### src/rtl/fwd_pkg.sv
// Shared select-code helpers and FSM state encodings for the ID-stage forwarding/hazard unit.
package fwd_pkg;

    localparam int SEL_RF = 0;

    localparam logic [0:0] ST_RUN   = 1'b0;
    localparam logic [0:0] ST_STALL = 1'b1;

    function automatic int sel_w(input int fwd_stages);
        return $clog2(fwd_stages + 2);
    endfunction

    function automatic int sel_stg(input int k);
        return k + 1;
    endfunction

    function automatic int sel_lw(input int fwd_stages);
        return fwd_stages + 1;
    endfunction

endpackage

### src/rtl/fwd_operand_mux.sv
// One source operand: youngest-first stage compare, then long-latency bus, then RF.
module fwd_operand_mux
    import fwd_pkg::*;
#(
    parameter int XLEN       = 32,
    parameter int AW         = 5,
    parameter int FWD_STAGES = 2,
    parameter int SELW       = 2
) (
    input  logic                       used,
    input  logic [AW-1:0]              addr,
    input  logic [XLEN-1:0]            rf_data,
    input  logic [FWD_STAGES-1:0]      stg_wb_en,
    input  logic [FWD_STAGES*AW-1:0]   stg_dest,
    input  logic [FWD_STAGES*XLEN-1:0] stg_result,
    input  logic [FWD_STAGES-1:0]      stg_ready,
    input  logic                       lw_valid,
    input  logic [AW-1:0]              lw_dest,
    input  logic [XLEN-1:0]            lw_data,
    output logic [XLEN-1:0]            data,
    output logic [SELW-1:0]            sel,
    output logic                       not_ready
);

    logic hit;

    always_comb begin
        data      = rf_data;
        sel       = SELW'(SEL_RF);
        not_ready = 1'b0;
        hit       = 1'b0;
        if (used && addr != '0) begin
            // First matching stage wins; its readiness alone decides load-use.
            for (int k = 0; k < FWD_STAGES; k++) begin
                if (!hit && stg_wb_en[k] && stg_dest[k*AW +: AW] == addr) begin
                    hit       = 1'b1;
                    data      = stg_result[k*XLEN +: XLEN];
                    sel       = SELW'(sel_stg(k));
                    not_ready = ~stg_ready[k];
                end
            end
            if (!hit && lw_valid && lw_dest == addr) begin
                data = lw_data;
                sel  = SELW'(sel_lw(FWD_STAGES));
            end
        end
    end

endmodule

### src/rtl/fwd_hazard_scoreboard.sv
// ID-stage forwarding and hazard unit: operand muxes, pending-write scoreboard,
// RUN/STALL tracker and saturating stall counter.
module fwd_hazard_scoreboard
    import fwd_pkg::*;
#(
    parameter int XLEN       = 32,
    parameter int AW         = 5,
    parameter int NUM_SRC    = 2,
    parameter int FWD_STAGES = 2,
    parameter int CNT_W      = 16,
    localparam int SELW      = sel_w(FWD_STAGES)
) (
    input  logic                       clk,
    input  logic                       rst,
    input  logic                       id_valid,
    input  logic [NUM_SRC*AW-1:0]      id_src_addr,
    input  logic [NUM_SRC-1:0]         id_src_used,
    input  logic [NUM_SRC*XLEN-1:0]    id_rf_data,
    input  logic                       id_wb_en,
    input  logic [AW-1:0]              id_dest,
    input  logic                       id_long_op,
    input  logic                       flush,
    input  logic [FWD_STAGES-1:0]      stg_wb_en,
    input  logic [FWD_STAGES*AW-1:0]   stg_dest,
    input  logic [FWD_STAGES*XLEN-1:0] stg_result,
    input  logic [FWD_STAGES-1:0]      stg_ready,
    input  logic                       lw_valid,
    input  logic [AW-1:0]              lw_dest,
    input  logic [XLEN-1:0]            lw_data,
    output logic [NUM_SRC*XLEN-1:0]    src_data,
    output logic [NUM_SRC*SELW-1:0]    src_sel,
    output logic                       stall,
    output logic                       id_issue,
    output logic                       busy,
    output logic [CNT_W-1:0]           stall_cnt
);

    localparam int NREG = 1 << AW;

    logic [NREG-1:0]    pending_q, pending_d;
    logic [0:0]         state_q, state_d;
    logic [CNT_W-1:0]   stall_cnt_q, stall_cnt_d;
    logic [NUM_SRC-1:0] not_ready;
    logic [NUM_SRC-1:0] pend_hit;
    logic               waw;

    for (genvar j = 0; j < NUM_SRC; j++) begin : g_src
        logic [AW-1:0] addr;
        assign addr = id_src_addr[j*AW +: AW];

        fwd_operand_mux #(
            .XLEN       (XLEN),
            .AW         (AW),
            .FWD_STAGES (FWD_STAGES),
            .SELW       (SELW)
        ) u_mux (
            .used       (id_src_used[j]),
            .addr       (addr),
            .rf_data    (id_rf_data[j*XLEN +: XLEN]),
            .stg_wb_en  (stg_wb_en),
            .stg_dest   (stg_dest),
            .stg_result (stg_result),
            .stg_ready  (stg_ready),
            .lw_valid   (lw_valid),
            .lw_dest    (lw_dest),
            .lw_data    (lw_data),
            .data       (src_data[j*XLEN +: XLEN]),
            .sel        (src_sel[j*SELW +: SELW]),
            .not_ready  (not_ready[j])
        );

        // A pending source is satisfied by the bus writing it back this very cycle.
        assign pend_hit[j] = id_src_used[j] && addr != '0 && pending_q[addr]
                             && !(lw_valid && lw_dest == addr);
    end

    assign waw = id_long_op && id_wb_en && id_dest != '0 && pending_q[id_dest]
                 && !(lw_valid && lw_dest == id_dest);

    assign stall     = id_valid && !flush && (|not_ready || |pend_hit || waw);
    assign id_issue  = id_valid && !stall && !flush;
    assign busy      = |pending_q;
    assign stall_cnt = stall_cnt_q;

    always_comb begin
        pending_d = pending_q;
        if (lw_valid) begin
            pending_d[lw_dest] = 1'b0;
        end
        // Applied after the clear so a same-register set wins.
        if (id_issue && id_long_op && id_wb_en && id_dest != '0) begin
            pending_d[id_dest] = 1'b1;
        end
    end

    always_comb begin
        state_d = state_q;
        case (state_q)
            ST_RUN:   if (stall)  state_d = ST_STALL;
            ST_STALL: if (!stall) state_d = ST_RUN;
            default:  state_d = ST_RUN;
        endcase
    end

    always_comb begin
        stall_cnt_d = stall_cnt_q;
        if (stall && stall_cnt_q != '1) begin
            stall_cnt_d = stall_cnt_q + 1'b1;
        end
    end

    always_ff @(posedge clk or posedge rst) begin
        if (rst) begin
            pending_q   <= '0;
            state_q     <= ST_RUN;
            stall_cnt_q <= '0;
        end else begin
            pending_q   <= pending_d;
            state_q     <= state_d;
            stall_cnt_q <= stall_cnt_d;
        end
    end

endmodule

### config.mk
export PLATFORM = asap7
export DESIGN_NAME = fwd_hazard_scoreboard
export DESIGN_NICKNAME = d
export VERILOG_FILES = /design/src/rtl/fwd_pkg.sv /design/src/rtl/fwd_operand_mux.sv /design/src/rtl/fwd_hazard_scoreboard.sv
export SDC_FILE = /design/constraint.sdc
export NUM_CORES = 1
export LEC_CHECK = 0
export BUFFER_PORTS_ARGS = -buffer_cell BUFx4_ASAP7_75t_R
export CAP_MARGIN = 20
export CORE_MARGIN = 2.5
export CORE_UTILIZATION = 48
export CORNER = WC
export DETAILED_ROUTE_END_ITERATION = 8
export GPL_TIMING_DRIVEN = 0
export PLACE_DENSITY = 0.85
export SYNTH_ARGS = -nofsm -noshare
export SYNTH_HDL_FRONTEND = slang
export SYNTH_SLANG_ARGS = --single-unit
export TNS_END_PERCENT = 20
### constraint.sdc
# times in ps, capacitances in fF
create_clock -name clk -period 590 [get_ports clk]
set_input_delay 59 -clock clk [delete_from_list [all_inputs] [get_ports clk]]
set_output_delay 59 -clock clk [all_outputs]
set_load 5 [all_outputs]
==> out/metrics.yaml, run 1 <==
run_status:
  status: "finished, violations left"
  violations: "setup timing"
synthesis:
  synth_cells: 942
  synth-main-ff-cell: "DFFASRHQNx1"
  ys_async_sr_fraction_pct: 100
  avgSynthCellArea_sq_um: 0.115
  synthSimpleGateAreaFrac_pct: 25.4
  yosys_warnings: 1
  synth_fa_ha_area_share_pct: 0
  ys_types: 42
  synth_comb_area_leader: "compound AO/OA/AOI/OAI gates"
  ys_seq_elements: 48
  syn-cell-area_sq_um: 108
  synth_xor_area_share_pct: 6.86
  synth-compound-area-share_pct: 42.0
  synth_seq_area_share_pct: 16.9
sta:
  final_hold_viol_count: 0
  worstMarginPinSlew_ps: 121
  finalSetupViolations: 58
  maxSlewViolCount: 0
  fin_crit_ps: 688
  setup_slack_ps: -97.8
  setup_tns_ps: -2654
  hold_ws_ps: 5.16
  slew-limit-headroom_pct: 62.2
  fin_skew_ps: 6.22
  rsz0062_at_grt: "true"
  max_freq_ghz: 1.45
  post-route-period-util_pct: 117
routing:
  wl_m3_mm: 1.95
  wl_m4_um: 854
  drt-total-wl_mm: 4.43
  dr.pass1.iters: 4
  routed_via_density: 8.23
  ant_nets: 0
  drt-m2-wl_mm: 1.37
  vias: 11700
  drtIter0Drc: 379
  routedWlPerCell_um: 3.10
  drc_errors: 0
critical_path:
  crit_required_ps: 531
  reg2reg_slack_ps: -67
  cp-end-kind: "output port"
  cp_num_buf_inv: 3
  start_kind: "flop"
  cp_slowest_cell: "DFFASRHQNx1"
  cp_top_family: "simple AND/OR/NAND/NOR gates"
  criticalPathCategory: "flop to output port"
  path_max_fanout: 4
  arrival_ps: 629
  path_cells: "NAND2x1 -> OA211x2 -> AO21x1 -> OR4x1 -> OA211x2 -> OR5x2 -> BUFx6f -> NAND2x2 -> INVx2 -> BUFx6f"
  critPathMaxStageDelay_ps: 121
floorplanning:
  die-area_sq_um: 400
  rows: 54
  initial_core_util_pct: 49.7
  core_sq_um: 217
  top_level_ports: 290
  die_h_um: 20.0
  fp.dieW_um: 20.0
grt:
  grt_pass1_vias: 10200
  grt_max_degree: 19
  overflow: 0
  grt_pass1_wl_mm: 6.30
  grt_use_total_pct: 12.5
power_and_ir_drop:
  seq_power_share_pct: 28.3
  switching_share_pct: 40.5
  comb_power_share_pct: 62.3
  ir_drop_mv: 1.63
  power_mw: 0.473
  power.internal_mw: 0.279
  power.share.clock_pct: 9.4
  p_sw_mw: 0.191
  power.leakage_nw: 1900
  cellPowerDensity_mw_per_mm2: 3150
place:
  placed_cells: 1378
  port_buffers: 279
  dp_hpwl_mm: 3.57
  gp_congestion: 0.601
clock_tree:
  postCtsHoldBufs: 0
  cts_made_buffers: 5
  clockRootBuffer: "BUFx4"
  worstSkewPairLatency_ps: 85
  clkTransAtPathRegs_ps: 40
  clock_sinks: 48
  cts_tree: "done"
  cts_max_path_buffers: 2
  cts_htree_levels: 2
finish:
  fin_cells: 1427
  drive_gt1_share_pct: 56.0
  syn_to_final_growth_pct: 38.9
  antenna_cells: 0
  layout_commonest_cell: "BUFx4"
  final_cell_mix: "BUFx4 (229), AO21x1 (127), BUFx2 (80), AND2x2 (65), OA22x2 (62)"
  final_core_util_pct: 69.0
  final_nets: 1522
flow_run:
  cap_violations: 0
worst_hold_path:
  min_path_type: "primary input to asynchronous set/reset pin"
synth_stat cells, types with 2 or more instances:
cell type	n	share of area, %
BUFx3	9	0.73
AO32x1	2	0.22
OA211x2	53	5.7
XNOR2x1	13	2.1
AO33x2	5	0.68
INVx1	61	2.5
OR2x2	8	0.65
AND3x1	60	4.9
AOI211x1	3	0.49
OR4x1	4	0.38
AO221x1	2	0.27
AO22x1	31	3.8
NOR2x1	17	1.4
AND5x1	8	0.86
OR5x1	4	0.43
NAND2x1	50	4.1
XNOR2x2	22	3.3
BUFx6f	5	0.68
NOR2x2	2	0.27
BUFx2	70	4.7
XOR2x2	10	1.5
DFFASRHQNx1	48	17
AND4x1	24	2.3
AO21x1	127	10
AND2x2	66	5.4
AO21x2	23	2.2
NOR3x2	2	0.54
OAI21x1	7	0.76
AOI21x1	36	3.9
OA22x2	62	8.4
OR3x1	47	3.8
OA21x2	51	4.8
flip-flops by register name (all words and copies together), names as in the netlist:
name       count
pending_q     32
stall_cnt     16
stage by stage:
step	area, sq um	setup slack (ps)
after global placement	142	-106
after floorplan	110	3.12
after CTS	148	-93.9
after global routing	150	-111
final	150	-97.8
after detailed placement	142	-114
power groups by stage:
stage,Combinational (mW),Sequential [mW],Clock (mW)
2_1_floorplan,0.183,0.132,0
3_3_place_gp,0.266,0.139,0
3_5_place_dp,0.269,0.140,0
4_1_cts,0.288,0.134,0.0447
5_1_grt,0.305,0.135,0.0464
6_report,0.294,0.134,0.0446
worst paths after layout:
check | start | endpoint | depth (start not counted)
min | rst | pending_q[25]$_DFF_PP0_ | 2
max reg2reg | pending_q[31]$_DFF_PP0_ | pending_q[9]$_DFF_PP0_ | 11
max in group asynchronous | rst | stall_cnt[13]$_DFFE_PP0P_ | 4
max | pending_q[31]$_DFF_PP0_ | stall | 10
min reg2reg | stall_cnt[8]$_DFFE_PP0P_ | stall_cnt[8]$_DFFE_PP0P_ | 1
min in group clk | id_dest[4] | pending_q[25]$_DFF_PP0_ | 3
metal layers:
metal  track usage (%)  part of all wire, %  vias to the layer above
M7                   0                    0                        -
M6                   0                    0                        0
M5                4.37                  5.7                        0
M4                6.62                   19                      170
M3                23.6                   44                     1322
M2                26.6                   31                     6096
M1                   -                    -                     4151
worst reg2reg max path, stage delays in order, from the launching register on:
cell	delay, ps
DFFASRHQNx1	121
NAND2x1	22
OA211x2	55
AO21x1	36
OR4x1	57
OA211x2	54
OR5x2	97
BUFx6f	38
BUFx2	31
BUFx6f	36
NOR3x2	41
AO21x2	41
cell families after synthesis:
| logic type | Yosys count |
|---|---|
| AO/OA/AOI/OAI | 405 |
| flip-flops | 48 |
| other | 1 |
| XOR/XNOR | 45 |
| buffers and inverters | 147 |
| AND/OR/NAND/NOR | 296 |
what timing repair did:
action / in CTS / in global routing
gates cloned: 3 / 0
endpoints found under the setup margin: 106 / 108
setup buffers: 31 / 8
resized for setup: 111 / 40
pin swaps: 12 / 14
layout make-up:
type,instances,area (sq um)
Tap cell,108,3.15
Timing Repair Buffer,323,33.9
Fill cell,1212,67.4
Multi-Input combinational cell,746,80.6
Inverter,62,2.80
Clock buffer,7,0.860
Sequential cell,48,18.2
Buffer,85,8.24
Tie cell,48,2.10
(Power assumes the default switching activity.)
==> inputs of run 2 (changes only) <==
- CELL_PAD_IN_SITES_DETAIL_PLACEMENT: unset -> 1
- CELL_PAD_IN_SITES_GLOBAL_PLACEMENT: unset -> 1
- CORE_UTILIZATION: 48 -> 36
- PLACE_DENSITY: 0.85 -> unset
- PLACE_DENSITY_LB_ADDON: unset -> 0.1
==> run 2 against run 1 <==
Compared with the run above:
- the run still ends with setup timing unresolved
- global-route usage decreased by 1.3 points
- clock skew increased by 1.8 ps
- worst setup slack improved by 11 ps
- combinational power about the same
- count of clock-buffer cells in the layout decreased by 1
- clock power about the same
- register-to-register slack improved by 9.9 ps
- final cell count increased by 2.1%
- worst hold slack improved by 19 ps
- first-iteration DRC count decreased by 45%
- fmax increased by 1.6%
- via count decreased by 2.9%
- critical path type unchanged
- largest cell class unchanged
- largest power group unchanged
==> out/metrics.yaml, run 2 (same netlist as run 1, synthesis figures left out) <==
clock_tree:
  clkTransAtPathRegs_ps: 42  # +2 ps
  worstSkewPairLatency_ps: 89  # +4 ps
  cts_made_buffers: 5  # unchanged
  cts_max_path_buffers: 2  # unchanged
  cts_tree: "done"
  clockRootBuffer: "BUFx4"
  clock_sinks: 48  # unchanged
  cts_htree_levels: 2  # unchanged
power_and_ir_drop:
  seq_power_share_pct: 28.0  # -0.3 points
  power.leakage_nw: 1930  # +2.0%
  cellPowerDensity_mw_per_mm2: 3120  # -0.91%
  power_mw: 0.473  # about the same
  power.share.clock_pct: 9.4  # about the same
  p_sw_mw: 0.194  # +1.1%
  comb_power_share_pct: 62.6  # +0.3 points
  power.internal_mw: 0.277  # -0.66%
  ir_drop_mv: 1.36  # -16%
  switching_share_pct: 40.9  # +0.43 points
sta:
  setup_tns_ps: -2108  # +546 ps
  hold_ws_ps: 24.6  # +19.5 ps
  fin_skew_ps: 8.00  # +1.79 ps
  slew-limit-headroom_pct: 66.0  # +3.8 points
  maxSlewViolCount: 0  # unchanged
  worstMarginPinSlew_ps: 109  # -12.1 ps
  setup_slack_ps: -87.2  # +10.6 ps
  rsz0062_at_grt: "true"
  finalSetupViolations: 79  # +36%
  final_hold_viol_count: 0  # unchanged
  fin_crit_ps: 677  # -10.6 ps
  post-route-period-util_pct: 115  # -1.8 points
  max_freq_ghz: 1.48  # +1.6%
critical_path:
  path_max_fanout: 5  # +1
  start_kind: "flop"
  cp_top_family: "simple AND/OR/NAND/NOR gates"
  cp_num_buf_inv: 3  # unchanged
  cp-end-kind: "output port"
  criticalPathCategory: "flop to output port"
  arrival_ps: 618  # -11 ps
  cpMostUsedCell: "BUFx6f"
  path_cells: "NAND2x1 -> AO33x2 -> OR5x1 -> OA21x2 -> OR5x2 -> BUFx6f -> NAND2x2 -> INVx2 -> BUFx6f"
  crit_required_ps: 531  # about the same
  cp_slowest_cell: "DFFASRHQNx1"
  critPathMaxStageDelay_ps: 134  # +13 ps
floorplanning:
  die-area_sq_um: 498  # +25%
  core_sq_um: 293  # +35%
  initial_core_util_pct: 36.8  # -13 points
  top_level_ports: 290  # unchanged
  die_h_um: 22.3  # +12%
  rows: 63  # +17%
  fp.dieW_um: 22.3  # +12%
grt:
  grt_pass1_vias: 10400  # +2.0%
  grt_use_total_pct: 11.3  # -1.3 points
  grt_pass1_wl_mm: 6.92  # +9.8%
  grt_max_degree: 20  # +1
  overflow: 0  # unchanged
place:
  gp_congestion: 0.575  # -4.5%
  port_buffers: 279  # unchanged
  placed_cells: 1396  # +1.3%
  dp_hpwl_mm: 3.88  # +8.7%
routing:
  wl_m3_mm: 2.29  # +18%
  drt-total-wl_mm: 4.88  # +10%
  ant_nets: 0  # unchanged
  vias: 11400  # -2.9%
  routed_via_density: 7.82  # -4.9%
  drt-m2-wl_mm: 1.79  # +30%
  dr.pass1.iters: 4  # unchanged
  drtIter0Drc: 207  # -45%
  drc_errors: 0  # unchanged
  routedWlPerCell_um: 3.35  # +7.9%
  top_layer_used: "M5"
  wl_m4_um: 563  # -34%
finish:
  top_register: "pending_q"
  drive_gt1_share_pct: 56.4  # +0.47 points
  n_fill_cell: 2224  # +83%
  final_core_util_pct: 51.7  # -17 points
  largest_reg_flops: 32  # unchanged
  final_cell_mix: "BUFx4 (248), AO21x1 (127), BUFx2 (82), AND2x2 (64), OA22x2 (62)"
  layout_commonest_cell: "BUFx4"
  antenna_cells: 0  # unchanged
  syn_to_final_growth_pct: 40.3
  final_nets: 1533  # +0.72%
  fin_cells: 1457  # +2.1%
run_status:
  status: "finished, violations left"
  violations: "setup timing"
worst_hold_path:
  min_path_type: "primary input to asynchronous set/reset pin"
flow_run:
  cap_violations: 0  # unchanged
==> run 2: per-stage QoR <==
step                      setup slack, ps  area, sq um
after CTS                           -93.5          150
after global routing                 -110          151
final                               -87.2          151
after global placement               -112          142
after detailed placement             -118          143
after floorplan                      3.12          110
==> run 2: power groups by stage <==
stage | registers, mW | clock network, mW | logic [mW]
after floorplan | 0.132 | 0 | 0.183
after global placement | 0.140 | 0 | 0.269
after detailed placement | 0.140 | 0 | 0.271
after CTS | 0.133 | 0.0455 | 0.292
after global routing | 0.135 | 0.0481 | 0.309
final | 0.132 | 0.0445 | 0.296
==> run 2: metal layers <==
metal | vias to the layer above | global-route usage, %
M3 | 765 | 22.7
M5 | 0 | 3.30
M2 | 6284 | 24.2
M7 | - | 0
M6 | 0 | 0
M1 | 4173 | -
M4 | 171 | 4.34
==> run 2: timing repair <==
item | 4_1_cts | 5_1_grt
endpoints found under the setup margin | 106 | 108
setup buffers | 37 | 8
resized for setup | 103 | 39
hold buffers | 1 | 0
cloned | 7 | 0
pin swaps | 18 | 0
hold endpoints to repair | 14 | 0
==> run 2: tightest hold or removal path: cells and delay by family <==
kind,cells,cell delay [ps]
buffers and inverters,3,105
==> run 2: final timing paths <==
kind / start / endpoint / slack (ps) / cells past startpoint
min reg2reg: stall_cnt[9]$_DFFE_PP0P_ / stall_cnt[9]$_DFFE_PP0P_ / 91 / 1
max reg2reg: pending_q[7]$_DFF_PP0_ / pending_q[29]$_DFF_PP0_ / -58 / 9
min in group clk: id_dest[4] / pending_q[24]$_DFF_PP0_ / 47 / 3
max: pending_q[7]$_DFF_PP0_ / stall / -87 / 9
max in group asynchronous: rst / pending_q[5]$_DFF_PP0_ / 417 / 5
min: rst / stall_cnt[6]$_DFFE_PP0P_ / 25 / 3
==> run 2: final cells by class <==
type                            count  area, sq um  area share, %
Clock inverter                      2        0.160          0.106
Clock buffer                        6        0.714          0.472
Buffer                             85         8.16           5.39
Timing Repair Buffer              334         34.8           23.0
Tie cell                           48         2.10           1.39
Sequential cell                    48         18.2           12.0
Multi-Input combinational cell    746         80.8           53.4
Tap cell                          126         3.67           2.43
Inverter                           62         2.77           1.83
